This run uses the IHP SG13G2 PDK with a modified .lib file. The gates' delay, capacitance and power values were changed, so the results differ from those of the original IHP SG13G2. The other PDK files (.lef, .gds, wire RC) are unchanged.

### src/rtl/mem_bus_arbiter_if.sv
// Device/CPU/memory signal bundle around the memory bus arbiter.
// The arbiter takes the slave view; the surrounding system drives the master view.
interface mem_bus_arbiter_if;
    logic        dev_req;
    logic        dev_rw;
    logic [15:0] dev_addr;
    logic [7:0]  dev_wdata;
    logic        cpu_busy;
    logic [7:0]  mem_rdata;

    logic        fetch_suppress;
    logic        bus_own;
    logic        dev_gnt;
    logic        dev_done;
    logic [7:0]  dev_rdata;
    logic [15:0] mem_addr;
    logic [7:0]  mem_wdata;
    logic        mem_oe;
    logic        mem_we;

    modport master (
        output dev_req, dev_rw, dev_addr, dev_wdata, cpu_busy, mem_rdata,
        input  fetch_suppress, bus_own, dev_gnt, dev_done, dev_rdata,
               mem_addr, mem_wdata, mem_oe, mem_we
    );

    modport slave (
        input  dev_req, dev_rw, dev_addr, dev_wdata, cpu_busy, mem_rdata,
        output fetch_suppress, bus_own, dev_gnt, dev_done, dev_rdata,
               mem_addr, mem_wdata, mem_oe, mem_we
    );
endinterface

### src/rtl/mem_bus_arbiter.sv
// Hands the main memory bus from the CPU to a DMA-style device for bursts of
// up to HOLD_MAX beats, then forces a CPU cooldown of CPU_MIN cycles.
module mem_bus_arbiter #(
    parameter int unsigned HOLD_MAX = 8,
    parameter int unsigned MEM_WAIT = 1,
    parameter int unsigned CPU_MIN  = 4
) (
    input  logic             MAINCLK,
    input  logic             MAINRST,
    mem_bus_arbiter_if.slave bus
);
    typedef enum logic [2:0] {
        CPU_OWN,
        DRAIN,
        ACCESS,
        DONE,
        RELEASE
    } state_e;

    localparam logic [7:0] HOLD_LIM  = 8'(HOLD_MAX);
    localparam logic [3:0] WAIT_LAST = 4'(MEM_WAIT);
    localparam logic [7:0] COOL_INIT = 8'(CPU_MIN);

    state_e      state_q, state_d;
    logic [3:0]  wait_q;
    logic [7:0]  beats_q;
    logic [7:0]  cool_q;
    logic [7:0]  cool_dec;
    logic        rw_q;
    logic        fs_q, own_q, gnt_q, done_q, oe_q, we_q;
    logic [15:0] addr_q;
    logic [7:0]  wdata_q;
    logic [7:0]  rdata_q;
    logic        wait_last;
    logic        enter_access;

    assign cool_dec     = (cool_q == 8'd0) ? 8'd0 : cool_q - 8'd1;
    assign wait_last    = (wait_q == WAIT_LAST);
    assign enter_access = (state_d == ACCESS) && (state_q != ACCESS);

    // NOTE: state_d gets a default before the case so no path leaves it unassigned (no latch).
    always_comb begin
        state_d = state_q;
        case (state_q)
            // Gate on the count left after this cycle, so the CPU keeps exactly
            // CPU_MIN owned cycles between a release and the next drain.
            CPU_OWN: if (bus.dev_req && cool_dec == 8'd0) state_d = DRAIN;
            DRAIN: begin
                if (!bus.dev_req)       state_d = RELEASE;
                else if (!bus.cpu_busy) state_d = ACCESS;
            end
            ACCESS:  if (wait_last) state_d = DONE;
            DONE:    state_d = (bus.dev_req && beats_q < HOLD_LIM) ? ACCESS : RELEASE;
            RELEASE: state_d = CPU_OWN;
            default: state_d = CPU_OWN;
        endcase
    end

    // NOTE: every register here uses <= so all of them see the pre-edge values together.
    always_ff @(posedge MAINCLK) begin
        if (!MAINRST) begin
            state_q <= CPU_OWN;
            wait_q  <= 4'd0;
            beats_q <= 8'd0;
            cool_q  <= 8'd0;
            rw_q    <= 1'b0;
            fs_q    <= 1'b0;
            own_q   <= 1'b0;
            gnt_q   <= 1'b0;
            done_q  <= 1'b0;
            oe_q    <= 1'b0;
            we_q    <= 1'b0;
            addr_q  <= 16'h0000;
            wdata_q <= 8'h00;
            rdata_q <= 8'h00;
        end else begin
            state_q <= state_d;

            // Outputs are decoded from the next state so they line up with state_q.
            fs_q   <= (state_d != CPU_OWN);
            own_q  <= (state_d == ACCESS) || (state_d == DONE);
            gnt_q  <= (state_d == ACCESS) || (state_d == DONE);
            done_q <= (state_d == DONE);

            if (enter_access) begin
                rw_q    <= bus.dev_rw;
                addr_q  <= bus.dev_addr;
                wdata_q <= bus.dev_wdata;
                oe_q    <= !bus.dev_rw;
                we_q    <= bus.dev_rw;
                wait_q  <= 4'd0;
            end else if (state_d == ACCESS) begin
                wait_q <= wait_q + 4'd1;
            end else begin
                oe_q   <= 1'b0;
                we_q   <= 1'b0;
                wait_q <= 4'd0;
                if (state_d != DONE) begin
                    addr_q  <= 16'h0000;
                    wdata_q <= 8'h00;
                end
            end

            if (state_q == ACCESS && wait_last) begin
                beats_q <= beats_q + 8'd1;
                if (!rw_q) rdata_q <= bus.mem_rdata;
            end

            if (state_q == RELEASE) begin
                cool_q  <= COOL_INIT;
                beats_q <= 8'd0;
            end else if (state_q == CPU_OWN) begin
                cool_q <= cool_dec;
            end
        end
    end

    assign bus.fetch_suppress = fs_q;
    assign bus.bus_own        = own_q;
    assign bus.dev_gnt        = gnt_q;
    assign bus.dev_done       = done_q;
    assign bus.dev_rdata      = rdata_q;
    assign bus.mem_addr       = addr_q;
    assign bus.mem_wdata      = wdata_q;
    assign bus.mem_oe         = oe_q;
    assign bus.mem_we         = we_q;
endmodule

### src/flat_wrapper.sv
// flat-port wrapper written by rule: the top's interface ports become plain ports
module mem_bus_arbiter_flat 
#(
    parameter int unsigned HOLD_MAX = 8,
    parameter int unsigned MEM_WAIT = 1,
    parameter int unsigned CPU_MIN  = 4
)
  (MAINCLK, MAINRST, bus_dev_req, bus_dev_rw, bus_dev_addr, bus_dev_wdata, bus_cpu_busy, bus_mem_rdata, bus_fetch_suppress, bus_bus_own, bus_dev_gnt, bus_dev_done, bus_dev_rdata, bus_mem_addr, bus_mem_wdata, bus_mem_oe, bus_mem_we);
  mem_bus_arbiter_if bus_i ();
  input  logic MAINCLK;
  input  logic MAINRST;
  input wire logic [$bits(bus_i.dev_req)-1:0] bus_dev_req;
  input wire logic [$bits(bus_i.dev_rw)-1:0] bus_dev_rw;
  input wire logic [$bits(bus_i.dev_addr)-1:0] bus_dev_addr;
  input wire logic [$bits(bus_i.dev_wdata)-1:0] bus_dev_wdata;
  input wire logic [$bits(bus_i.cpu_busy)-1:0] bus_cpu_busy;
  input wire logic [$bits(bus_i.mem_rdata)-1:0] bus_mem_rdata;
  output wire logic [$bits(bus_i.fetch_suppress)-1:0] bus_fetch_suppress;
  output wire logic [$bits(bus_i.bus_own)-1:0] bus_bus_own;
  output wire logic [$bits(bus_i.dev_gnt)-1:0] bus_dev_gnt;
  output wire logic [$bits(bus_i.dev_done)-1:0] bus_dev_done;
  output wire logic [$bits(bus_i.dev_rdata)-1:0] bus_dev_rdata;
  output wire logic [$bits(bus_i.mem_addr)-1:0] bus_mem_addr;
  output wire logic [$bits(bus_i.mem_wdata)-1:0] bus_mem_wdata;
  output wire logic [$bits(bus_i.mem_oe)-1:0] bus_mem_oe;
  output wire logic [$bits(bus_i.mem_we)-1:0] bus_mem_we;
  assign bus_i.dev_req = bus_dev_req;
  assign bus_i.dev_rw = bus_dev_rw;
  assign bus_i.dev_addr = bus_dev_addr;
  assign bus_i.dev_wdata = bus_dev_wdata;
  assign bus_i.cpu_busy = bus_cpu_busy;
  assign bus_i.mem_rdata = bus_mem_rdata;
  assign bus_fetch_suppress = bus_i.fetch_suppress;
  assign bus_bus_own = bus_i.bus_own;
  assign bus_dev_gnt = bus_i.dev_gnt;
  assign bus_dev_done = bus_i.dev_done;
  assign bus_dev_rdata = bus_i.dev_rdata;
  assign bus_mem_addr = bus_i.mem_addr;
  assign bus_mem_wdata = bus_i.mem_wdata;
  assign bus_mem_oe = bus_i.mem_oe;
  assign bus_mem_we = bus_i.mem_we;
  mem_bus_arbiter #(.HOLD_MAX(HOLD_MAX), .MEM_WAIT(MEM_WAIT), .CPU_MIN(CPU_MIN)) u_core (.MAINCLK(MAINCLK), .MAINRST(MAINRST), .bus(bus_i));
endmodule
### config.mk
export PLATFORM = ihp-sg13g2
export DESIGN_NAME = mem_bus_arbiter_flat
export DESIGN_NICKNAME = d
export VERILOG_FILES = /design/src/rtl/mem_bus_arbiter_if.sv /design/src/rtl/mem_bus_arbiter.sv /design/src/flat_wrapper.sv
export SDC_FILE = /design/constraint.sdc
export NUM_CORES = 1
export LEC_CHECK = 0
export BUFFER_PORTS_ARGS = -buffer_cell sg13g2_buf_2
export CORE_MARGIN = 35
export CORE_UTILIZATION = 54
export DETAILED_ROUTE_END_ITERATION = 8
export GPL_TIMING_DRIVEN = 0
export LIB_FILES = /design/modified/sg13g2_stdcell_typ_1p20V_25C.lib
export PLACE_DENSITY = 0.82
export SLEW_MARGIN = 20
export SYNTH_ARGS = -nofsm -noshare
export SYNTH_HDL_FRONTEND = slang
export SYNTH_SLANG_ARGS = --single-unit
### constraint.sdc
create_clock -name MAINCLK -period 1.2 [get_ports MAINCLK]
set_clock_uncertainty 0.1 [all_clocks]
set_input_delay 0.06 -clock MAINCLK [delete_from_list [all_inputs] [get_ports MAINCLK]]
set_output_delay 0.06 -clock MAINCLK [all_outputs]
set_load 0.005 [all_outputs]
### ihp-sg13g2_excerpts/config.mk
# Some lines of ihp-sg13g2/config.mk
# A value set with ?= is a default, which the design's own settings replace.
export DONT_USE_CELLS += \
sg13g2_lgcp_1 \
sg13g2_sighold \
sg13g2_slgcp_1 \
sg13g2_dfrbp_2
export MIN_ROUTING_LAYER    ?= Metal2
export MAX_ROUTING_LAYER    ?= Metal5
### ihp-sg13g2_excerpts/tech.lef
# Some lines of ihp-sg13g2/lef/sg13g2_tech.lef
LAYER Metal2
  TYPE ROUTING ;
  DIRECTION VERTICAL ;
  PITCH 0.48 ;
  WIDTH 0.20 ;
END Metal2
LAYER Metal3
  TYPE ROUTING ;
  DIRECTION HORIZONTAL ;
  PITCH 0.42 ;
  WIDTH 0.20 ;
END Metal3
LAYER Metal4
  TYPE ROUTING ;
  DIRECTION VERTICAL ;
  PITCH 0.48 ;
  WIDTH 0.20 ;
END Metal4
LAYER Metal5
  TYPE ROUTING ;
  DIRECTION HORIZONTAL ;
  PITCH 0.42 ;
  WIDTH 0.20 ;
END Metal5
# Some lines of ihp-sg13g2/lef/sg13g2_stdcell.lef
SITE CoreSite
  CLASS CORE ;
  SIZE 0.48 BY 3.78 ;
END CoreSite
### ihp-sg13g2_excerpts/setRC.tcl
# Some lines of ihp-sg13g2/setRC.tcl
# kohm/um and pF/um, for estimates until the routed wires are extracted.
set_layer_rc -layer Metal2 -resistance 2.53519E-03 -capacitance 1.69121E-04
set_layer_rc -layer Metal3 -resistance 1.54329E-03 -capacitance 1.82832E-04
set_layer_rc -layer Metal4 -resistance 6.31424E-04 -capacitance 1.66454E-04
set_layer_rc -layer Metal5 -resistance 6.84051E-04 -capacitance 8.57431E-05
set_wire_rc -signal -resistance 2.07259E-03 -capacitance 1.73072E-04
set_wire_rc -clock -resistance 2.48603E-03 -capacitance 1.44812E-04
### ihp-sg13g2_excerpts/modified/cells.lib
/* modified .lib (not the original values) */
/* An excerpt, not the whole library; the values are the modified ones that the flow read. It holds,
   for a selection of cell families, the type with the most instances after synthesis (run 1). Some
   cells of the worst setup path after synthesis (run 1) are included. Delay tables are given for
   some arcs of that path, cut to the rows and columns near its slews and loads. Of an arc's
   conditions, only those that set its delay on the path are kept. The other tables are samples, cut
   to their first index points. Other cells, attributes and tables are omitted. */
/* /design/modified/sg13g2_stdcell_typ_1p20V_25C.lib (modified) */
library (sg13g2_stdcell_typ_1p20V_25C) {
  delay_model : table_lookup;
  capacitive_load_unit (1,pf);
  leakage_power_unit : "1pW";
  time_unit : "1ns";
  voltage_unit : "1V";
  input_threshold_pct_fall : 50;
  input_threshold_pct_rise : 50;
  nom_voltage : 1.2;
  output_threshold_pct_fall : 50;
  output_threshold_pct_rise : 50;
  slew_lower_threshold_pct_fall : 20;
  slew_lower_threshold_pct_rise : 20;
  slew_upper_threshold_pct_fall : 80;
  slew_upper_threshold_pct_rise : 80;
  power_lut_template (POWER_7x7ds1) {
    variable_1 : input_transition_time;
    variable_2 : total_output_net_capacitance;
  }
  lu_table_template (TIMING_DELAY_7x7ds1) {
    variable_1 : input_net_transition;
    variable_2 : total_output_net_capacitance;
  }
  power_lut_template (passive_POWER_7x1ds1) {
    variable_1 : input_transition_time;
  }
  cell (sg13g2_a21oi_1) {
    area : 9.072;
    cell_leakage_power : 82.4234;
    pin (Y) {
      direction : "output";
      function : "!((A1*A2)+B1)";
      timing () {
        related_pin : "A1";
        timing_sense : negative_unate;
        timing_type : combinational;
        cell_rise (TIMING_DELAY_7x7ds1) {
          index_1 ("0.0186, 0.0966, 0.174");
          index_2 ("0.001, 0.0234");
          values ( \
            "0.0417501, 0.159046", \
            "0.0646565, 0.187934", \
            "0.0771956, 0.212222" \
          );
        }
      }
    }
    pin (A1) {
      direction : "input";
      capacitance : 0.00325503;
      rise_capacitance : 0.00322479;
      fall_capacitance : 0.00328527;
    }
    pin (A2) {
      direction : "input";
      capacitance : 0.00329345;
      rise_capacitance : 0.00334349;
      fall_capacitance : 0.00324341;
    }
    pin (B1) {
      direction : "input";
      capacitance : 0.00310855;
      rise_capacitance : 0.0031847;
      fall_capacitance : 0.00303241;
    }
  }
  cell (sg13g2_and2_1) {
    area : 9.072;
    cell_leakage_power : 108.712;
    pin (X) {
      direction : "output";
      function : "(A*B)";
      timing () {
        related_pin : "A";
        timing_sense : positive_unate;
        timing_type : combinational;
        cell_rise (TIMING_DELAY_7x7ds1) {
          index_1 ("0.0186, 0.0966, 0.174");
          index_2 ("0.001, 0.0234, 0.039");
          values ( \
            "0.0450823, 0.0918558, 0.121574", \
            "0.0669713, 0.114407, 0.144073", \
            "0.0813355, 0.129333, 0.159153" \
          );
        }
      }
    }
    pin (A) {
      direction : "input";
      capacitance : 0.00244086;
      rise_capacitance : 0.0024426;
      fall_capacitance : 0.00243911;
    }
    pin (B) {
      direction : "input";
      capacitance : 0.00243468;
      rise_capacitance : 0.00248592;
      fall_capacitance : 0.00238343;
    }
  }
  cell (sg13g2_buf_16) {
    area : 45.36;
    pin (X) {
      direction : "output";
      function : "A";
      timing () {
        related_pin : "A";
        timing_sense : positive_unate;
        timing_type : combinational;
        cell_rise (TIMING_DELAY_7x7ds1) {
          index_1 ("0.0186, 0.0966, 0.174");
          index_2 ("0.001, 0.3744");
          values ( \
            "0.0425369, 0.0987559", \
            "0.0711436, 0.12827", \
            "0.0896998, 0.148358" \
          );
        }
      }
    }
    pin (A) {
      direction : "input";
      capacitance : 0.0150039;
      rise_capacitance : 0.0152555;
      fall_capacitance : 0.0147523;
    }
  }
  cell (sg13g2_buf_2) {
    area : 9.072;
    cell_leakage_power : 88.957;
    pin (X) {
      direction : "output";
      function : "A";
    }
    pin (A) {
      direction : "input";
      capacitance : 0.00230495;
      rise_capacitance : 0.00234344;
      fall_capacitance : 0.00226646;
    }
  }
  cell (sg13g2_dfrbpq_1) {
    area : 48.9888;
    cell_leakage_power : 469.675;
    pin (Q) {
      direction : "output";
      function : "IQ";
      timing () {
        related_pin : "CLK";
        timing_sense : non_unate;
        timing_type : rising_edge;
        cell_rise (TIMING_DELAY_7x7ds1) {
          index_1 ("0.0186, 0.0966, 0.174");
          index_2 ("0.001, 0.0234");
          values ( \
            "0.112545, 0.15952", \
            "0.139596, 0.186985", \
            "0.158077, 0.20538" \
          );
        }
      }
    }
    pin (CLK) {
      direction : "input";
      capacitance : 0.00282507;
      rise_capacitance : 0.00302874;
      fall_capacitance : 0.00258746;
      internal_power () {
        rise_power (passive_POWER_7x1ds1) {
          index_1 ("0.0186, 0.0966");
          values ( \
            "0.0141399, 0.0136454" \
          );
        }
      }
    }
    pin (D) {
      direction : "input";
      capacitance : 0.00144801;
      rise_capacitance : 0.00143772;
      fall_capacitance : 0.00145831;
    }
    pin (RESET_B) {
      direction : "input";
      capacitance : 0.00518839;
      rise_capacitance : 0.00519852;
      fall_capacitance : 0.00517995;
    }
    ff (IQ,IQN) {
      clear : "RESET_B'";
      clocked_on : "CLK";
      next_state : "D";
    }
  }
  cell (sg13g2_inv_1) {
    area : 5.4432;
    cell_leakage_power : 56.0728;
    pin (Y) {
      direction : "output";
      function : "!(A)";
      timing () {
        related_pin : "A";
        timing_sense : negative_unate;
        timing_type : combinational;
        cell_rise (TIMING_DELAY_7x7ds1) {
          index_1 ("0.0186, 0.0966");
          index_2 ("0.001, 0.0234");
          values ( \
            "0.0164518, 0.0679175", \
            "0.0318667, 0.101903" \
          );
        }
      }
    }
    pin (A) {
      direction : "input";
      capacitance : 0.0026954;
      rise_capacitance : 0.00274405;
      fall_capacitance : 0.00264677;
    }
  }
  cell (sg13g2_mux2_1) {
    area : 18.144;
    cell_leakage_power : 199.535;
    pin (X) {
      direction : "output";
      function : "(!S*A0)+(S*A1)";
      timing () {
        related_pin : "S";
        timing_sense : negative_unate;
        timing_type : combinational;
        when : "(A0 * !A1)";
        cell_rise (TIMING_DELAY_7x7ds1) {
          index_1 ("0.0186, 0.0966");
          index_2 ("0.001, 0.0234, 0.039");
          values ( \
            "0.104006, 0.166324, 0.205638", \
            "0.133977, 0.196388, 0.235715" \
          );
        }
      }
    }
    pin (A0) {
      direction : "input";
      capacitance : 0.00325324;
      rise_capacitance : 0.00330292;
      fall_capacitance : 0.00320355;
    }
    pin (A1) {
      direction : "input";
      capacitance : 0.00337499;
      rise_capacitance : 0.00342447;
      fall_capacitance : 0.00332551;
    }
    pin (S) {
      direction : "input";
      capacitance : 0.00590886;
      rise_capacitance : 0.00596301;
      fall_capacitance : 0.00585472;
    }
  }
  cell (sg13g2_nand2_1) {
    area : 7.2576;
    cell_leakage_power : 56.0595;
    pin (Y) {
      direction : "output";
      function : "!(A*B)";
      internal_power () {
        related_pin : "B";
        rise_power (POWER_7x7ds1) {
          index_1 ("0.0186, 0.0966, 0.174");
          index_2 ("0.001, 0.0234, 0.039");
          values ( \
            "0.00322249, 0.00346623, 0.00342545", \
            "0.00297048, 0.00324134, 0.00324993", \
            "0.00316267, 0.00313947, 0.00320077" \
          );
        }
      }
    }
    pin (A) {
      direction : "input";
      capacitance : 0.00334768;
      rise_capacitance : 0.00339606;
      fall_capacitance : 0.0032993;
    }
    pin (B) {
      direction : "input";
      capacitance : 0.00345462;
      rise_capacitance : 0.00359139;
      fall_capacitance : 0.00331783;
    }
  }
  cell (sg13g2_nand2b_2) {
    area : 14.5152;
    pin (Y) {
      direction : "output";
      function : "!(!A_N*B)";
      timing () {
        related_pin : "B";
        timing_sense : negative_unate;
        timing_type : combinational;
        cell_fall (TIMING_DELAY_7x7ds1) {
          index_1 ("0.0186, 0.0966");
          index_2 ("0.001, 0.0468, 0.078");
          values ( \
            "0.0222722, 0.104568, 0.158613", \
            "0.0393242, 0.138005, 0.192659" \
          );
        }
      }
    }
    pin (A_N) {
      direction : "input";
      capacitance : 0.00255163;
      rise_capacitance : 0.00258922;
      fall_capacitance : 0.00251404;
    }
    pin (B) {
      direction : "input";
      capacitance : 0.00651417;
      rise_capacitance : 0.00662172;
      fall_capacitance : 0.00640661;
    }
  }
  cell (sg13g2_nand4_1) {
    area : 10.8864;
    pin (Y) {
      direction : "output";
      function : "!(A*B*C*D)";
      timing () {
        related_pin : "D";
        timing_sense : negative_unate;
        timing_type : combinational;
        cell_fall (TIMING_DELAY_7x7ds1) {
          index_1 ("0.0966, 0.174");
          index_2 ("0.001, 0.0234");
          values ( \
            "0.0881231, 0.234888", \
            "0.102465, 0.253883" \
          );
        }
      }
    }
    pin (A) {
      direction : "input";
      capacitance : 0.00333039;
      rise_capacitance : 0.00336687;
      fall_capacitance : 0.00329391;
    }
    pin (B) {
      direction : "input";
      capacitance : 0.00349199;
      rise_capacitance : 0.0036041;
      fall_capacitance : 0.00337988;
    }
    pin (C) {
      direction : "input";
      capacitance : 0.00351372;
      rise_capacitance : 0.00364057;
      fall_capacitance : 0.00338688;
    }
    pin (D) {
      direction : "input";
      capacitance : 0.00347923;
      rise_capacitance : 0.00362067;
      fall_capacitance : 0.00333781;
    }
  }
  cell (sg13g2_nor2_1) {
    area : 7.2576;
    cell_leakage_power : 63.0219;
    pin (Y) {
      direction : "output";
      function : "!(A+B)";
    }
    pin (A) {
      direction : "input";
      capacitance : 0.00228051;
      rise_capacitance : 0.00225914;
      fall_capacitance : 0.00230189;
    }
    pin (B) {
      direction : "input";
      capacitance : 0.00218929;
      rise_capacitance : 0.00224458;
      fall_capacitance : 0.00213401;
    }
  }
  cell (sg13g2_nor4_2) {
    area : 21.7728;
    pin (Y) {
      direction : "output";
      function : "!(A+B+C+D)";
      timing () {
        related_pin : "B";
        timing_sense : negative_unate;
        timing_type : combinational;
        cell_rise (TIMING_DELAY_7x7ds1) {
          index_1 ("0.0186, 0.0966, 0.174");
          index_2 ("0.001, 0.0468");
          values ( \
            "0.0712893, 0.25541", \
            "0.0882872, 0.273298", \
            "0.0993503, 0.287525" \
          );
        }
      }
    }
    pin (A) {
      direction : "input";
      capacitance : 0.00431916;
      rise_capacitance : 0.00426926;
      fall_capacitance : 0.00436905;
    }
    pin (B) {
      direction : "input";
      capacitance : 0.00428787;
      rise_capacitance : 0.00427486;
      fall_capacitance : 0.00430088;
    }
    pin (C) {
      direction : "input";
      capacitance : 0.00425404;
      rise_capacitance : 0.00427511;
      fall_capacitance : 0.00423298;
    }
    pin (D) {
      direction : "input";
      capacitance : 0.00415048;
      rise_capacitance : 0.00428901;
      fall_capacitance : 0.00401194;
    }
  }
  cell (sg13g2_o21ai_1) {
    area : 9.072;
    cell_leakage_power : 82.316;
    pin (Y) {
      direction : "output";
      function : "!((A1+A2)*B1)";
      timing () {
        related_pin : "A1";
        timing_sense : negative_unate;
        timing_type : combinational;
        cell_rise (TIMING_DELAY_7x7ds1) {
          index_1 ("0.0186, 0.0966, 0.174");
          index_2 ("0.001, 0.0234");
          values ( \
            "0.0601573, 0.201264", \
            "0.0858135, 0.230429", \
            "0.102496, 0.255389" \
          );
        }
      }
      internal_power () {
        related_pin : "B1";
        rise_power (POWER_7x7ds1) {
          index_1 ("0.0186, 0.0966");
          index_2 ("0.001, 0.0234");
          values ( \
            "0.00170888, 0.00222709", \
            "0.00155412, 0.00198893" \
          );
        }
      }
    }
    pin (A1) {
      direction : "input";
      capacitance : 0.00252866;
      rise_capacitance : 0.00259813;
      fall_capacitance : 0.00245919;
    }
    pin (A2) {
      direction : "input";
      capacitance : 0.00250545;
      rise_capacitance : 0.00264566;
      fall_capacitance : 0.00236525;
    }
    pin (B1) {
      direction : "input";
      capacitance : 0.00240722;
      rise_capacitance : 0.00247472;
      fall_capacitance : 0.00233973;
    }
  }
  cell (sg13g2_or2_1) {
    area : 9.072;
    cell_leakage_power : 75.8307;
    pin (X) {
      direction : "output";
      function : "(A+B)";
      timing () {
        related_pin : "A";
        timing_sense : positive_unate;
        timing_type : combinational;
        cell_rise (TIMING_DELAY_7x7ds1) {
          index_1 ("0.0186, 0.0966");
          index_2 ("0.001, 0.0234");
          values ( \
            "0.043966, 0.095426", \
            "0.0729537, 0.124822" \
          );
        }
      }
    }
    pin (A) {
      direction : "input";
      capacitance : 0.00246875;
      rise_capacitance : 0.0024593;
      fall_capacitance : 0.00247819;
    }
    pin (B) {
      direction : "input";
      capacitance : 0.00229712;
      rise_capacitance : 0.00234896;
      fall_capacitance : 0.00224527;
    }
  }
  cell (sg13g2_tiehi) {
    area : 7.2576;
    cell_leakage_power : 40.0656;
    pin (L_HI) {
      direction : "output";
      function : "1";
    }
  }
  cell (sg13g2_xor2_1) {
    area : 14.5152;
    cell_leakage_power : 142.309;
    pin (X) {
      direction : "output";
      function : "(A^B)";
      timing () {
        related_pin : "A";
        timing_sense : non_unate;
        timing_type : combinational;
        cell_rise (TIMING_DELAY_7x7ds1) {
          index_1 ("0.0186, 0.0966, 0.174");
          index_2 ("0.001, 0.0234");
          values ( \
            "0.0364102, 0.118214", \
            "0.0541506, 0.138736", \
            "0.065007, 0.156011" \
          );
        }
      }
    }
    pin (A) {
      direction : "input";
      capacitance : 0.00666451;
      rise_capacitance : 0.00674383;
      fall_capacitance : 0.00658518;
    }
    pin (B) {
      direction : "input";
      capacitance : 0.00595731;
      rise_capacitance : 0.00605145;
      fall_capacitance : 0.00586316;
    }
  }
}
Results with the modified .lib:
### Yosys cells after proc, flatten, opt, wreduce, memory -nomap -nowiden

Cells that the tools add are included.

* bits in registers: 61
* input port bits: 37
* word-level logic and storage cells: 65

* $add $sub $neg: 3
* $lt $le $gt $ge: 1
* equal/unequal tests: 10
* multiplexer cells: 18
* bitwise operators: 3
* reductions and logical operators: 16

Operators with widths (number)
* 16-bit two-way mux: 3
* 8-bit two-way mux: 4
* 3-bit two-way mux: 7
* 8-bit logical NOT: 2
* 3-bit by 2-bit equality test with 1-bit output (second input constant): 4
* 3-bit one-hot mux with 4 select lines: 1
* 8-bit by 1-bit adder with 8-bit output (second input constant): 1
* 8-bit by 4-bit < comparator with 1-bit output (second input constant): 1
* 8-bit by 1-bit subtractor with 8-bit output (second input constant): 1
* 3-bit by 2-bit inequality test with 1-bit output (second input constant): 2
* 4-bit by 1-bit adder with 4-bit output (second input constant): 1
* 4-bit by 1-bit equality test with 1-bit output (second input constant): 1
* 1-bit logical AND: 4
* 2-bit AND reduction: 2
* 2-bit nonzero test: 2
* 3-bit by 1-bit equality test with 1-bit output (second input constant): 1
* 3-bit equality test (second input constant): 1
* 3-bit logical NOT: 1
* 1-bit two-way mux: 3
* 1-bit NOT: 3
* 3-bit nonzero test: 1
* 3-bit OR reduction: 1
* 2-bit by 1-bit inequality test with 1-bit output (second input constant): 1
* 2-bit OR reduction: 1
* other kinds (2): 2

### Depth between registers and ports, before layout

Gate-level depths: netlist (run 1).

* depth after elaboration: 10
* gate-level depth with buffers: 7
* mapped depth without buffers: 4

### Worst setup path after synthesis (run 1)

No wires, ideal clock.

* kind: reg-to-reg
* from: register, netlist name u_core.bus.bus_own
* to: register u_core.beats_q[3]
* library setup time: 84 ps
* arrival: 707 ps
* slack: 309 ps
* stages on the path, launching flop included: 6
* path through: dfrbpq_1 buf_16 nand2b_2 nor4_2 nand4_1 mux2_1

RTL lines
* to (signal assigned): line mem_bus_arbiter.sv:105 `beats_q <= beats_q + 8'd1;`
* to (decl): line mem_bus_arbiter.sv:26 `logic [7:0] beats_q;`

### The excerpt's cells in the synthesized netlist (run 1)

Instances and area
* dfrbpq_1: number 60, area 2939.3 um2
* nand2_1: number 43, area 312.1 um2
* o21ai_1: number 35, area 317.5 um2
* inv_1: number 31, area 168.7 um2
* a21oi_1: number 24, area 217.7 um2
* nor2_1: number 14, area 101.6 um2
* nand4_1: number 6, area 65.3 um2
* buf_2: number 6, area 54.4 um2
* or2_1: number 6, area 54.4 um2
* and2_1: number 5, area 45.4 um2
* mux2_1: number 4, area 72.6 um2
* xor2_1: number 3, area 43.5 um2
* nor4_2: number 2, area 43.5 um2
* buf_16: number 1, area 45.4 um2
* nand2b_2: number 1, area 14.5 um2
* tiehi: number 1, area 7.3 um2
* other types (15): number 63, area 638.6 um2
* total: number 305, area 5141.9 um2

### Worst setup path after synthesis (run 1), arc by arc

No wires, ideal clock.

* kind: reg-to-reg
* clock arrival at the launching flip-flop: 0.0000 ns

Arcs
* dfrbpq_1: arc CLK->Q, edges rise->rise, input slew 0.0000 ns, fanout 3, load 0.0223 pF, arc delay 0.1506 ns
* buf_16: arc A->X, edges rise->rise, input slew 0.0711 ns, fanout 9, load 0.0282 pF, arc delay 0.0659 ns
* nand2b_2: arc B->Y, edges rise->fall, input slew 0.0178 ns, fanout 6, load 0.0180 pF, arc delay 0.0525 ns
* nor4_2: arc B->Y, edges fall->rise, input slew 0.0547 ns, fanout 6, load 0.0237 pF, arc delay 0.1707 ns
* nand4_1: arc D->Y, edges rise->fall, input slew 0.1738 ns, fanout 1, load 0.0058 pF, arc delay 0.1352 ns
* mux2_1: arc S->X, edges fall->rise, input slew 0.0884 ns, fanout 1, load 0.0014 pF, arc delay 0.1320 ns

* arrival: 0.7071 ns
* required time: 1.0159 ns
* slack: 0.3088 ns

Results with the modified .lib:
==> results of run 1 <==
-- metal layers --
metal | vias to the layer above | routed length [um] | track usage
Metal4 | 0 | 324 | 0.00140
Metal1 | 1411 | - | -
Metal3 | 66 | 5360 | 0.0912
Metal2 | 1220 | 7150 | 0.167
Metal5 | - | 0 | 0
-- cell families (layout without fill, tap and decap cells) --
kind of cell | after synthesis | in the layout | synth area share
simple gates | 127 | 127 | 0.222
flops | 60 | 60 | 0.572
xor+xnor | 4 | 4 | 0.0113
other cells | 1 | 60 | 0.00141
buf+inv | 45 | 192 | 0.0635
mux | 4 | 4 | 0.0141
compound gates | 64 | 64 | 0.116
-- how the worst max path moves through the flow --
stage          slack (ns)                 endpoint          startpoint  cells past startpoint
2_1_floorplan        0.31        u_core.beats_q[3]  u_core.bus.bus_own                      5
3_3_place_gp         0.22        u_core.beats_q[3]  u_core.bus.bus_own                      5
3_5_place_dp        -0.04  u_core.bus.mem_wdata[6]  u_core.bus.bus_own                     10
4_1_cts              0.04  u_core.bus.dev_rdata[5]  u_core.bus.bus_own                      8
5_1_grt            -0.003  u_core.bus.mem_addr[14]  u_core.bus.bus_own                     10
6_report             0.06  u_core.bus.mem_addr[14]  u_core.bus.bus_own                     10
-- sequential cells by signal, indices dropped and copies added, names as in the netlist --
signal / count
u_core.beats_q: 8
u_core.bus.bus_own: 1
u_core.bus.dev_done: 1
u_core.bus.dev_rdata: 8
u_core.bus.fetch_suppress: 1
u_core.bus.mem_addr: 16
u_core.bus.mem_oe: 1
u_core.bus.mem_wdata: 8
u_core.bus.mem_we: 1
u_core.cool_q: 8
u_core.rw_q: 1
u_core.state_q: 2
u_core.wait_q: 4
-- area by class of cell --
type | instances | area, um^2 | area share
clock buffers | 17 | 392 | 0.0529
clock inverters | 4 | 21.8 | 0.00294
repair buffers | 126 | 1410 | 0.190
flip-flops and latches | 60 | 2940 | 0.397
tie cells | 60 | 435 | 0.0588
multi-input cells | 199 | 1880 | 0.254
inverters | 31 | 169 | 0.0228
plain buffers | 14 | 158 | 0.0213
-- power breakdown --
group          switching [mW]  internal [mW]  total [mW]
Combinational           0.339          0.546       0.886
Sequential             0.0469           3.64        3.69
Clock                   0.547           1.70        2.25
-- stage by stage --
step | worst slack, ns | hold slack [ns] | cell area (um^2)
finish | 0.0589 | 0.107 | 7410
global route | -0.00319 | 0.119 | 7410
CTS | 0.0357 | 0.106 | 7370
detailed placement | -0.0380 | 0.0826 | 6330
global placement | 0.223 | 0.0766 | 6240
floorplan | 0.309 | 0.0254 | 5570
-- placed cells by master, fill, tap and decap left out, types with 2 or more instances in the layout --
cell type,n
mux2_1,4
nor4_1,2
buf_4,4
dfrbpq_1,60
nor2b_1,7
nand3_1,8
xor2_1,3
buf_8,16
buf_1,14
inv_1,35
o21ai_1,35
nor4_2,3
nor2_1,14
and3_1,2
a21oi_1,24
nand2_1,43
and2_1,5
nor3_1,6
tiehi,60
a21o_1,3
a22oi_1,2
or3_1,3
buf_2,85
nand2b_1,13
nand4_1,6
nand3b_1,5
dlygate4sd3_1,37
or2_1,6
-- worst register-to-register path, stage delays in order, from the launching register on --
cell	delay (ns)
dfrbpq_1	0.15
buf_16	0.06
buf_2	0.08
nor2b_2	0.07
nor2b_1	0.09
o21ai_1	0.07
buf_2	0.07
buf_2	0.09
buf_2	0.07
buf_2	0.08
o21ai_1	0.10
-- what timing repair did --
item | 4_1_cts | 5_1_grt
setup buffers | 0 | 3
endpoints found under the hold margin | 45 | 0
pin swaps | 0 | 1
hold buffers | 37 | 0
endpoints found under the setup margin | 21 | 25
resized for setup | 5 | 6
==> results by group, run 1 <==
Cells and area
  – Final core utilization: 0.804
  – ANT cells: 0
  – Layout Nets: 546
  – Ratio of cells with drive above 1 in the final layout: 0.217
  – Fillers: 337
  – Non-Filler Instances: 511
  – P&R area growth vs syn: 44.0%

Synthesis
  – Synth area leaders: dfrbpq_1 (57%), o21ai_1 (6.2%), nand2_1 (6.1%)
  – Post-Synthesis Cells: 305
  – Dominant synthesized flop cell: dfrbpq_1
  – Post-synth top area share: 0.572
  – Mapped cell area: 5140 um^2
  – Most frequent cell after synthesis: dfrbpq_1
  – Seq/Total Area, Yosys: 0.572
  – FF+latch count, synth: 60
  – Syn avg cell area: 16.9 um^2
  – Most frequent cells after synthesis: dfrbpq_1 (60), nand2_1 (43), o21ai_1 (35), inv_1 (31), a21oi_1 (24)
  – Yosys top cell by area: dfrbpq_1
  – Synth cell types: 31
  – Warnings, synthesis: 1

Die
  – # rows: 25
  – Die Span Y: 168 um
  – Initial core utilization: 0.558
  – Die Wd: 168 um
  – I/O pin count: 75
  – Die area: 28100 um^2
  – Tapcells: 0
  – Core Box Area: 9210 um^2

Worst setup path
  – Crit-path max cell delay: 0.15 ns
  – Required time of the critical path: 1.23 ns
  – Setup CP Type: reg2reg
  – CP delay by family, top: buffers and inverters
  – WP buf/inv: 6
  – WP data arrival: 1.17 ns
  – Worst R2R Path Depth: 10
  – Slowest CP cell: dfrbpq_1
  – Flop2flop setup slack: 0.06 ns
  – CP Capture Type: register
  – Worst setup SP type: register
  – Crit-path cells: buf_16 > buf_2 > nor2b_2 > nor2b_1 > o21ai_1 > buf_2 > buf_2 > buf_2 > buf_2 > o21ai_1
  – FF-to-FF End: u_core.bus.mem_addr[14]
  – Reg-to-Reg Start: u_core.bus.bus_own
  – Crit path max fanout: 8
  – CP dominant cell by count: buf_2

Routing
  – DR pass1 iterations: 4
  – DRC viols: 0
  – Vias: 2697
  – DRT Wirelength: 12800 um
  – DRT antenna net count: 0
  – DR WL/cell: 25.1 um
  – Vias per cell: 5.28
  – Initial drt markers: 194

Place
  – Post-DP HPWL: 9070 um
  – Placed cells: 450
  – Routability cong.: 0.557
  – Port buffer count: 74

Status
  – Failing checks: fanout limit
  – Outcome: finished with violations

CTS
  – Htree depth: 4
  – CTS tree: built
  – Longest Clk Path Bufs: 2
  – Clock sink count: 60
  – Clk Latency, worst-skew pair: 0.23 ns
  – Clock Root Buffer: buf_4
  – Clock transition at path regs: 0.02 ns
  – Num CTS Buffers: 17

Timing
  – Hold Vio Cnt, Final: 0
  – Max-fanout violation count: 1
  – Slew headroom: 0.902
  – Post-route setup TNS: 0 ns
  – Slew @ Worst Pin: 0.245 ns
  – Final setup violation count: 0
  – Final period utilization: 0.951
  – RSZ-0062 raised after global routing: true
  – Post-layout min period: 1.14 ns
  – Slew Viols, Final: 0
  – Fmax achieved: 876 MHz

Power
  – Power per cell area: 922 nW/um^2
  – Leakage power: 119 nW
  – Maximum vdd drop: 12300 uV
  – Total Power: 6.83 mW

Run
  – Max Cap Viol: 0

Global routing
  – Largest net degree at the start of global routing: 17
  – GRT Util Overall: 0.0628
  – Initial antenna violation count: 0
  – Vias in the first global route: 2694
  – Total grt overflow: 0
  – First-pass GRT wire length: 19600 um

Worst hold path
  – Cell depth of the worst hold path: 2
  – Worst hold path startpoint: u_core.bus.mem_wdata[2]
  – HP Class: reg2reg
  – Hold path endpoint: u_core.bus.mem_wdata[2]
(Power assumes the default switching activity.)
==> inputs of run 2 (changes only) <==
==> constraint.sdc (replaced) <==
create_clock -name MAINCLK -period 1.2 [get_ports MAINCLK]
set_clock_uncertainty 0.1 [all_clocks]
set_input_delay 0.12 -clock MAINCLK [delete_from_list [all_inputs] [get_ports MAINCLK]]
set_output_delay 0.12 -clock MAINCLK [all_outputs]
set_load 0.005 [all_outputs]
Results with the modified .lib:
==> run 2 against run 1 <==
Effect of this change:
- the flow still finishes with violations (fanout limit)
- flip-flop and latch count stayed put
- power is essentially flat
- register-to-register slack about the same
- design area shrank 0.22%
- largest power group unchanged
- die area unchanged
- combinational power fell by 0.5%
- utilization shrank 0.18 points
- clock-buffer cell count unchanged
- setup slack about the same
- critical path type unchanged
- critical endpoint unchanged
- largest cell class unchanged
==> results by group, run 2 (synthesis gave the netlist of run 1 again) <==
CTS
  – Num CTS Buffers: 17 (unchanged)
  – Clock sink count: 60 (unchanged)
  – Clk Latency, worst-skew pair: 0.23 ns (about the same)
  – Clock Root Buffer: buf_4
  – Htree depth: 4 (unchanged)
  – Longest Clk Path Bufs: 2 (unchanged)
  – Clock transition at path regs: 0.02 ns (about the same)
  – CTS tree: built

Timing
  – Hold Vio Cnt, Final: 0 (unchanged)
  – Final period utilization: 0.951 (about the same)
  – Post-layout min period: 1.14 ns (+0.000438 ns)
  – Slew Viols, Final: 0 (unchanged)
  – Slew @ Worst Pin: 0.246 ns (+0.000908 ns)
  – Max-fanout violation count: 1 (unchanged)
  – Fmax achieved: 876 MHz (about the same)
  – Slew headroom: 0.902 (about the same)
  – Final setup violation count: 0 (unchanged)
  – RSZ-0062 raised after global routing: true

Routing
  – DRC viols: 0 (unchanged)
  – Vias: 2699 (+0.074%)
  – Metal2 WL: 7110 um (-0.49%)
  – Vias per cell: 5.29 (+0.27%)
  – Top sig layer: Metal4
  – DRT antenna net count: 0 (unchanged)
  – Initial drt markers: 174 (-10%)
  – DRT Wirelength: 12800 um (-0.24%)
  – DR WL Metal3: 5360 um (about the same)
  – DR WL/cell: 25.1 um (about the same)
  – DR pass1 iterations: 4 (unchanged)
  – Metal4 wire len: 328 um (+1.2%)

Cells and area
  – Fin area: 7390 um^2 (-0.22%)
  – Commonest non-fill, non-tap cell in the layout: buf_2
  – Non-Filler Instances: 510 (-0.20%)
  – Most frequent cells in the layout: buf_2 (85), dfrbpq_1 (60), tiehi (60), nand2_1 (43), dlygate4sd3_1 (36)
  – Layout Nets: 545 (-0.18%)
  – Final core utilization: 0.803 (-0.00177)
  – Fillers: 340 (+0.89%)
  – ANT cells: 0 (unchanged)
  – Ratio of cells with drive above 1 in the final layout: 0.218 (+0.000426)
  – Number of flip-flops in the largest register: 16 (unchanged)
  – P&R area growth vs syn: 43.7%

Die
  – # rows: 25 (unchanged)
  – Die Wd: 168 um (unchanged)
  – Die area: 28100 um^2 (unchanged)
  – Initial core utilization: 0.558 (unchanged)
  – Die Span Y: 168 um (unchanged)
  – I/O pin count: 75 (unchanged)
  – Core Box Area: 9210 um^2 (unchanged)
  – Tapcells: 0 (unchanged)

Worst setup path
  – Required time of the critical path: 1.23 ns (about the same)
  – Setup CP Type: reg2reg
  – CP Capture Type: register
  – Crit-path cells: buf_16 > buf_2 > nor2b_2 > nor2b_1 > o21ai_1 > buf_2 > buf_2 > buf_2 > buf_2 > o21ai_1
  – Slowest CP cell: dfrbpq_1
  – Crit-path max cell delay: 0.15 ns (about the same)
  – CP dominant cell by count: buf_2
  – Worst setup SP type: register
  – WP data arrival: 1.17 ns (about the same)
  – Crit path max fanout: 8 (unchanged)

Global routing
  – Vias in the first global route: 2690 (-0.15%)
  – First-pass GRT wire length: 19500 um (about the same)
  – GRT Util Overall: 0.0627 (-0.0000688)
  – Initial antenna violation count: 0 (unchanged)
  – Largest net degree at the start of global routing: 17 (unchanged)
  – Total grt overflow: 0 (unchanged)

Place
  – Placed Area: 6330 um^2 (unchanged)
  – Placed cells: 450 (unchanged)
  – Post-DP HPWL: 9070 um (unchanged)
  – Routability cong.: 0.557 (unchanged)
  – Port buffer count: 74 (unchanged)

Run
  – Max Cap Viol: 0 (unchanged)

Worst hold path
  – HP Class: in2reg

Power
  – Maximum vdd drop: 12300 uV (about the same)
  – Power per cell area: 923 nW/um^2 (+0.16%)
  – Leakage power: 120 nW (+0.29%)

Status
  – Outcome: finished with violations
  – Failing checks: fanout limit
-- run 2: routing by layer --
layer	GRT usage	vias up
Metal1	-	1409
Metal2	0.166	1219
Metal3	0.0912	71
Metal4	0.00140	0
Metal5	0	-
-- run 2: where the power goes --
group	switching [mW]	internal (mW)
registers	0.0467	3.64
logic	0.339	0.543
clock network	0.547	1.70
total	0.932	5.89
-- run 2: final timing paths --
| kind | slack, ns | from | cells after the start | to |
|---|---|---|---|---|
| setup / recovery | 0.06 | u_core.bus.bus_own | 10 | u_core.bus.mem_addr[14] |
| setup reg to reg | 0.06 | u_core.bus.bus_own | 10 | u_core.bus.mem_addr[14] |
| hold / removal | 0.04 | bus_cpu_busy | 4 | u_core.state_q[0] |
| hold reg to reg | 0.11 | u_core.bus.mem_wdata[2] | 2 | u_core.bus.mem_wdata[2] |
-- run 2: layout make-up --
type                       count  area (um^2)  area share
tie                           60          435      0.0589
clock buffer                  17          392      0.0530
inverter                      31          169      0.0228
clock inverter                 4         21.8     0.00295
sequential                    60         2940       0.398
buffer                        14          158      0.0214
timing repair buffer         125         1390       0.188
multi-input combinational    199         1880       0.255
-- run 2: critical path: cells and delay by family, from the launching register on --
kind	cells	cell delay, ns
buffers and inverters	6	0.45
AOI/OAI and AO/OA	2	0.17
and+or+nand+nor	2	0.16
DFF	1	0.15
-- run 2: through the flow --
| stage | worst slack (ns) | hold WS [ns] | total power [mW] | setup TNS [ns] |
|---|---|---|---|---|
| 6_report | 0.0585 | 0.0415 | 6.82 | 0 |
| 5_1_grt | -0.00317 | 0.0326 | 7.01 | -0.00317 |
| 4_1_cts | 0.0357 | 0.0336 | 6.82 | 0 |
| 3_5_place_dp | -0.0380 | 0.102 | 4.44 | -0.320 |
| 3_3_place_gp | 0.223 | 0.0975 | 4.39 | 0 |
| 2_1_floorplan | 0.309 | 0.0854 | 4.23 | 0 |
-- run 2: repair_timing --
action | CTS | global route
resized for setup | 5 | 6
setup buffers | 0 | 3
gates cloned | 0 | 0
hold buffers | 36 | 0
setup endpoints to repair | 21 | 25
hold endpoints to repair | 37 | 0
pin swaps | 0 | 1
==> inputs of run 3 (changes only) <==
- CORE_MARGIN: 35 -> default
- SETUP_SLACK_MARGIN: default -> 0.3
Results with the modified .lib:
==> run 3 against run 2 <==
Effect of this change:
- the flow still finishes with violations (fanout limit)
- first-iteration DRC count up 64%
- maximum frequency up 20%
- sequential share of layout area down 4.1 points
- register-to-register slack better by 0.19 ns
- design area up 12%
- setup slack better by 0.19 ns
- flip-flop and latch count unchanged
- die area down 37%
- via count up 15%
- cell count up 7.5%
- power up 6.2%
- clock-buffer cell count unchanged
==> results by group, run 3 (synthesis gave the netlist of run 1 again) <==
CTS
  – Clock transition at path regs: 0.02 ns (about the same)
  – Clk Latency, worst-skew pair: 0.23 ns (about the same)
  – Longest Clk Path Bufs: 2 (unchanged)
  – Clock sink count: 60 (unchanged)
  – Clock Root Buffer: buf_4
  – Num CTS Buffers: 17 (unchanged)
  – CTS tree: built
  – Htree depth: 4 (unchanged)

Global routing
  – Total grt overflow: 0 (unchanged)
  – GRT Util Overall: 0.103 (+0.0405)
  – Vias in the first global route: 2915 (+8.4%)
  – First-pass GRT wire length: 19900 um (+1.9%)
  – Largest net degree at the start of global routing: 17 (unchanged)
  – Initial antenna violation count: 0 (unchanged)

Timing
  – Slew @ Worst Pin: 0.196 ns (-0.0496 ns)
  – Max-fanout violation count: 1 (unchanged)
  – Hold Vio Cnt, Final: 0 (unchanged)
  – Final period utilization: 0.794 (-0.157)
  – Slew headroom: 0.922 (+0.0198)
  – Post-layout min period: 0.953 ns (-0.188 ns)
  – Fmax achieved: 1050 MHz (+20%)
  – RSZ-0062 raised after global routing: true
  – Post-route setup TNS: 0 ns (unchanged)
  – Final setup violation count: 0 (unchanged)
  – Slew Viols, Final: 0 (unchanged)

Worst setup path
  – Crit path max fanout: 6 (-2)
  – Setup CP Type: reg2reg
  – CP Capture Type: register
  – WP data arrival: 0.99 ns (-0.18 ns)
  – Reg-to-Reg Start: u_core.state_q[2]
  – Flop2flop setup slack: 0.25 ns (+0.19 ns)
  – FF-to-FF End: u_core.wait_q[3]
  – Worst R2R Path Depth: 11 (+1)
  – Worst setup SP type: register
  – Required time of the critical path: 1.24 ns (about the same)

Cells and area
  – Ratio of cells with drive above 1 in the final layout: 0.307 (+0.0889)
  – Layout Nets: 583 (+7.0%)
  – P&R area growth vs syn: 61.0%
  – Reg area: 2950 um^2 (+0.43%)
  – Most frequent cells in the layout: buf_2 (87), tiehi (60), dfrbpq_1 (53), dlygate4sd3_1 (37)
  – Fin area: 8280 um^2 (+12%)
  – Number of flip-flops in the largest register: 16 (unchanged)
  – Final core utilization: 0.904 (+0.101)
  – ANT cells: 0 (unchanged)
  – Commonest non-fill, non-tap cell in the layout: buf_2
  – Fillers: 238 (-30%)
  – Multi-input logic area: 2020 um^2 (+7.4%)
  – Non-Filler Instances: 548 (+7.5%)

Routing
  – Initial drt markers: 285 (+64%)
  – Metal2 WL: 8120 um (+14%)
  – DR pass1 iterations: 4 (unchanged)
  – DR WL Metal3: 5420 um (+1.1%)
  – DR WL/cell: 26.3 um (+4.9%)
  – DRT Wirelength: 14400 um (+13%)
  – Vias: 3091 (+15%)
  – Vias per cell: 5.64 (+6.6%)
  – DRC viols: 0 (unchanged)
  – DRT antenna net count: 0 (unchanged)
  – Metal4 wire len: 893 um (+170%)

Die
  – Initial core utilization: 0.561 (+0.00276)
  – Die Wd: 133 um (-21%)
  – Die Span Y: 133 um (-21%)
  – I/O pin count: 75 (unchanged)
  – Tapcells: 0 (unchanged)
  – Core Box Area: 9160 um^2 (-0.49%)
  – # rows: 25 (unchanged)
  – Die area: 17600 um^2 (-37%)

Worst hold path
  – Worst hold path startpoint: bus_dev_req
  – Hold path endpoint: u_core.bus.bus_own
  – HP Class: in2reg
  – Cell depth of the worst hold path: 4 (unchanged)

Place
  – Port buffer count: 74 (unchanged)
  – Placed cells: 450 (unchanged)
  – Routability cong.: 0.546 (-2.0%)
  – Placed Area: 6330 um^2 (unchanged)
  – Post-DP HPWL: 7640 um (-16%)

Status
  – Outcome: finished with violations
  – Failing checks: fanout limit

Power
  – Power per cell area: 875 nW/um^2 (-5.2%)
  – Total Power: 7.25 mW (+6.2%)
  – Leakage power: 95.9 nW (-20%)
  – Maximum vdd drop: 17600 uV (+43%)

Run
  – Max Cap Viol: 0 (unchanged)
[run 3: where the power goes]
| group | switching [mW] | internal (mW) |
|---|---|---|
| logic | 0.446 | 0.817 |
| clock network | 0.570 | 1.71 |
| registers | 0.0598 | 3.65 |
[run 3: worst max-delay path, cell delays in order (launching register included)]
cell	delay, ns
dfrbpq_2	0.13
buf_8	0.06
buf_16	0.05
nand2b_1	0.07
buf_1	0.05
buf_1	0.05
buf_1	0.05
buf_1	0.05
buf_1	0.05
buf_2	0.06
or2_1	0.12
nor2_1	0.04
[run 3: worst max path at each step]
stage / startpoint / endpoint / cells past startpoint
after floorplan: u_core.bus.bus_own / u_core.beats_q[3] / 5
after global placement: u_core.beats_q[4] / u_core.bus.mem_wdata[7] / 6
after detailed placement: u_core.bus.bus_own / u_core.bus.mem_oe / 10
after CTS: u_core.bus.bus_own / u_core.beats_q[1] / 8
after global routing: u_core.bus.bus_own / u_core.bus.mem_wdata[1] / 10
final: u_core.state_q[2] / u_core.wait_q[3] / 11
[run 3: routing by layer]
metal,track usage,vias to the layer above,share of wire
Metal1,-,1487,-
Metal2,0.286,1461,0.56
Metal3,0.144,143,0.38
Metal4,0.00161,0,0.062
Metal5,0,-,0
[run 3: cell type report]
type,count,area share
flip-flops and latches,60,0.357
multi-input cells,199,0.244
repair buffers,163,0.241
tie cells,60,0.0526
clock buffers,17,0.0473
plain buffers,14,0.0355
inverters,31,0.0204
clock inverters,4,0.00263
[run 3: per-stage QoR]
| stage | hold slack, ns | setup slack, ns |
|---|---|---|
| 2_1_floorplan | 0.0854 | 0.309 |
| 3_3_place_gp | 0.0977 | 0.232 |
| 3_5_place_dp | 0.103 | -0.0253 |
| 4_1_cts | 0.000254 | 0.278 |
| 5_1_grt | 0.0279 | 0.187 |
| 6_report | 0.0303 | 0.247 |
[run 3: what timing repair did]
item,CTS,global route
cloned,0,0
gates resized for setup,50,54
setup endpoints to repair,53,52
setup buffers,20,20
hold buffers,37,0
hold endpoints to repair,37,0
pin swaps,16,33
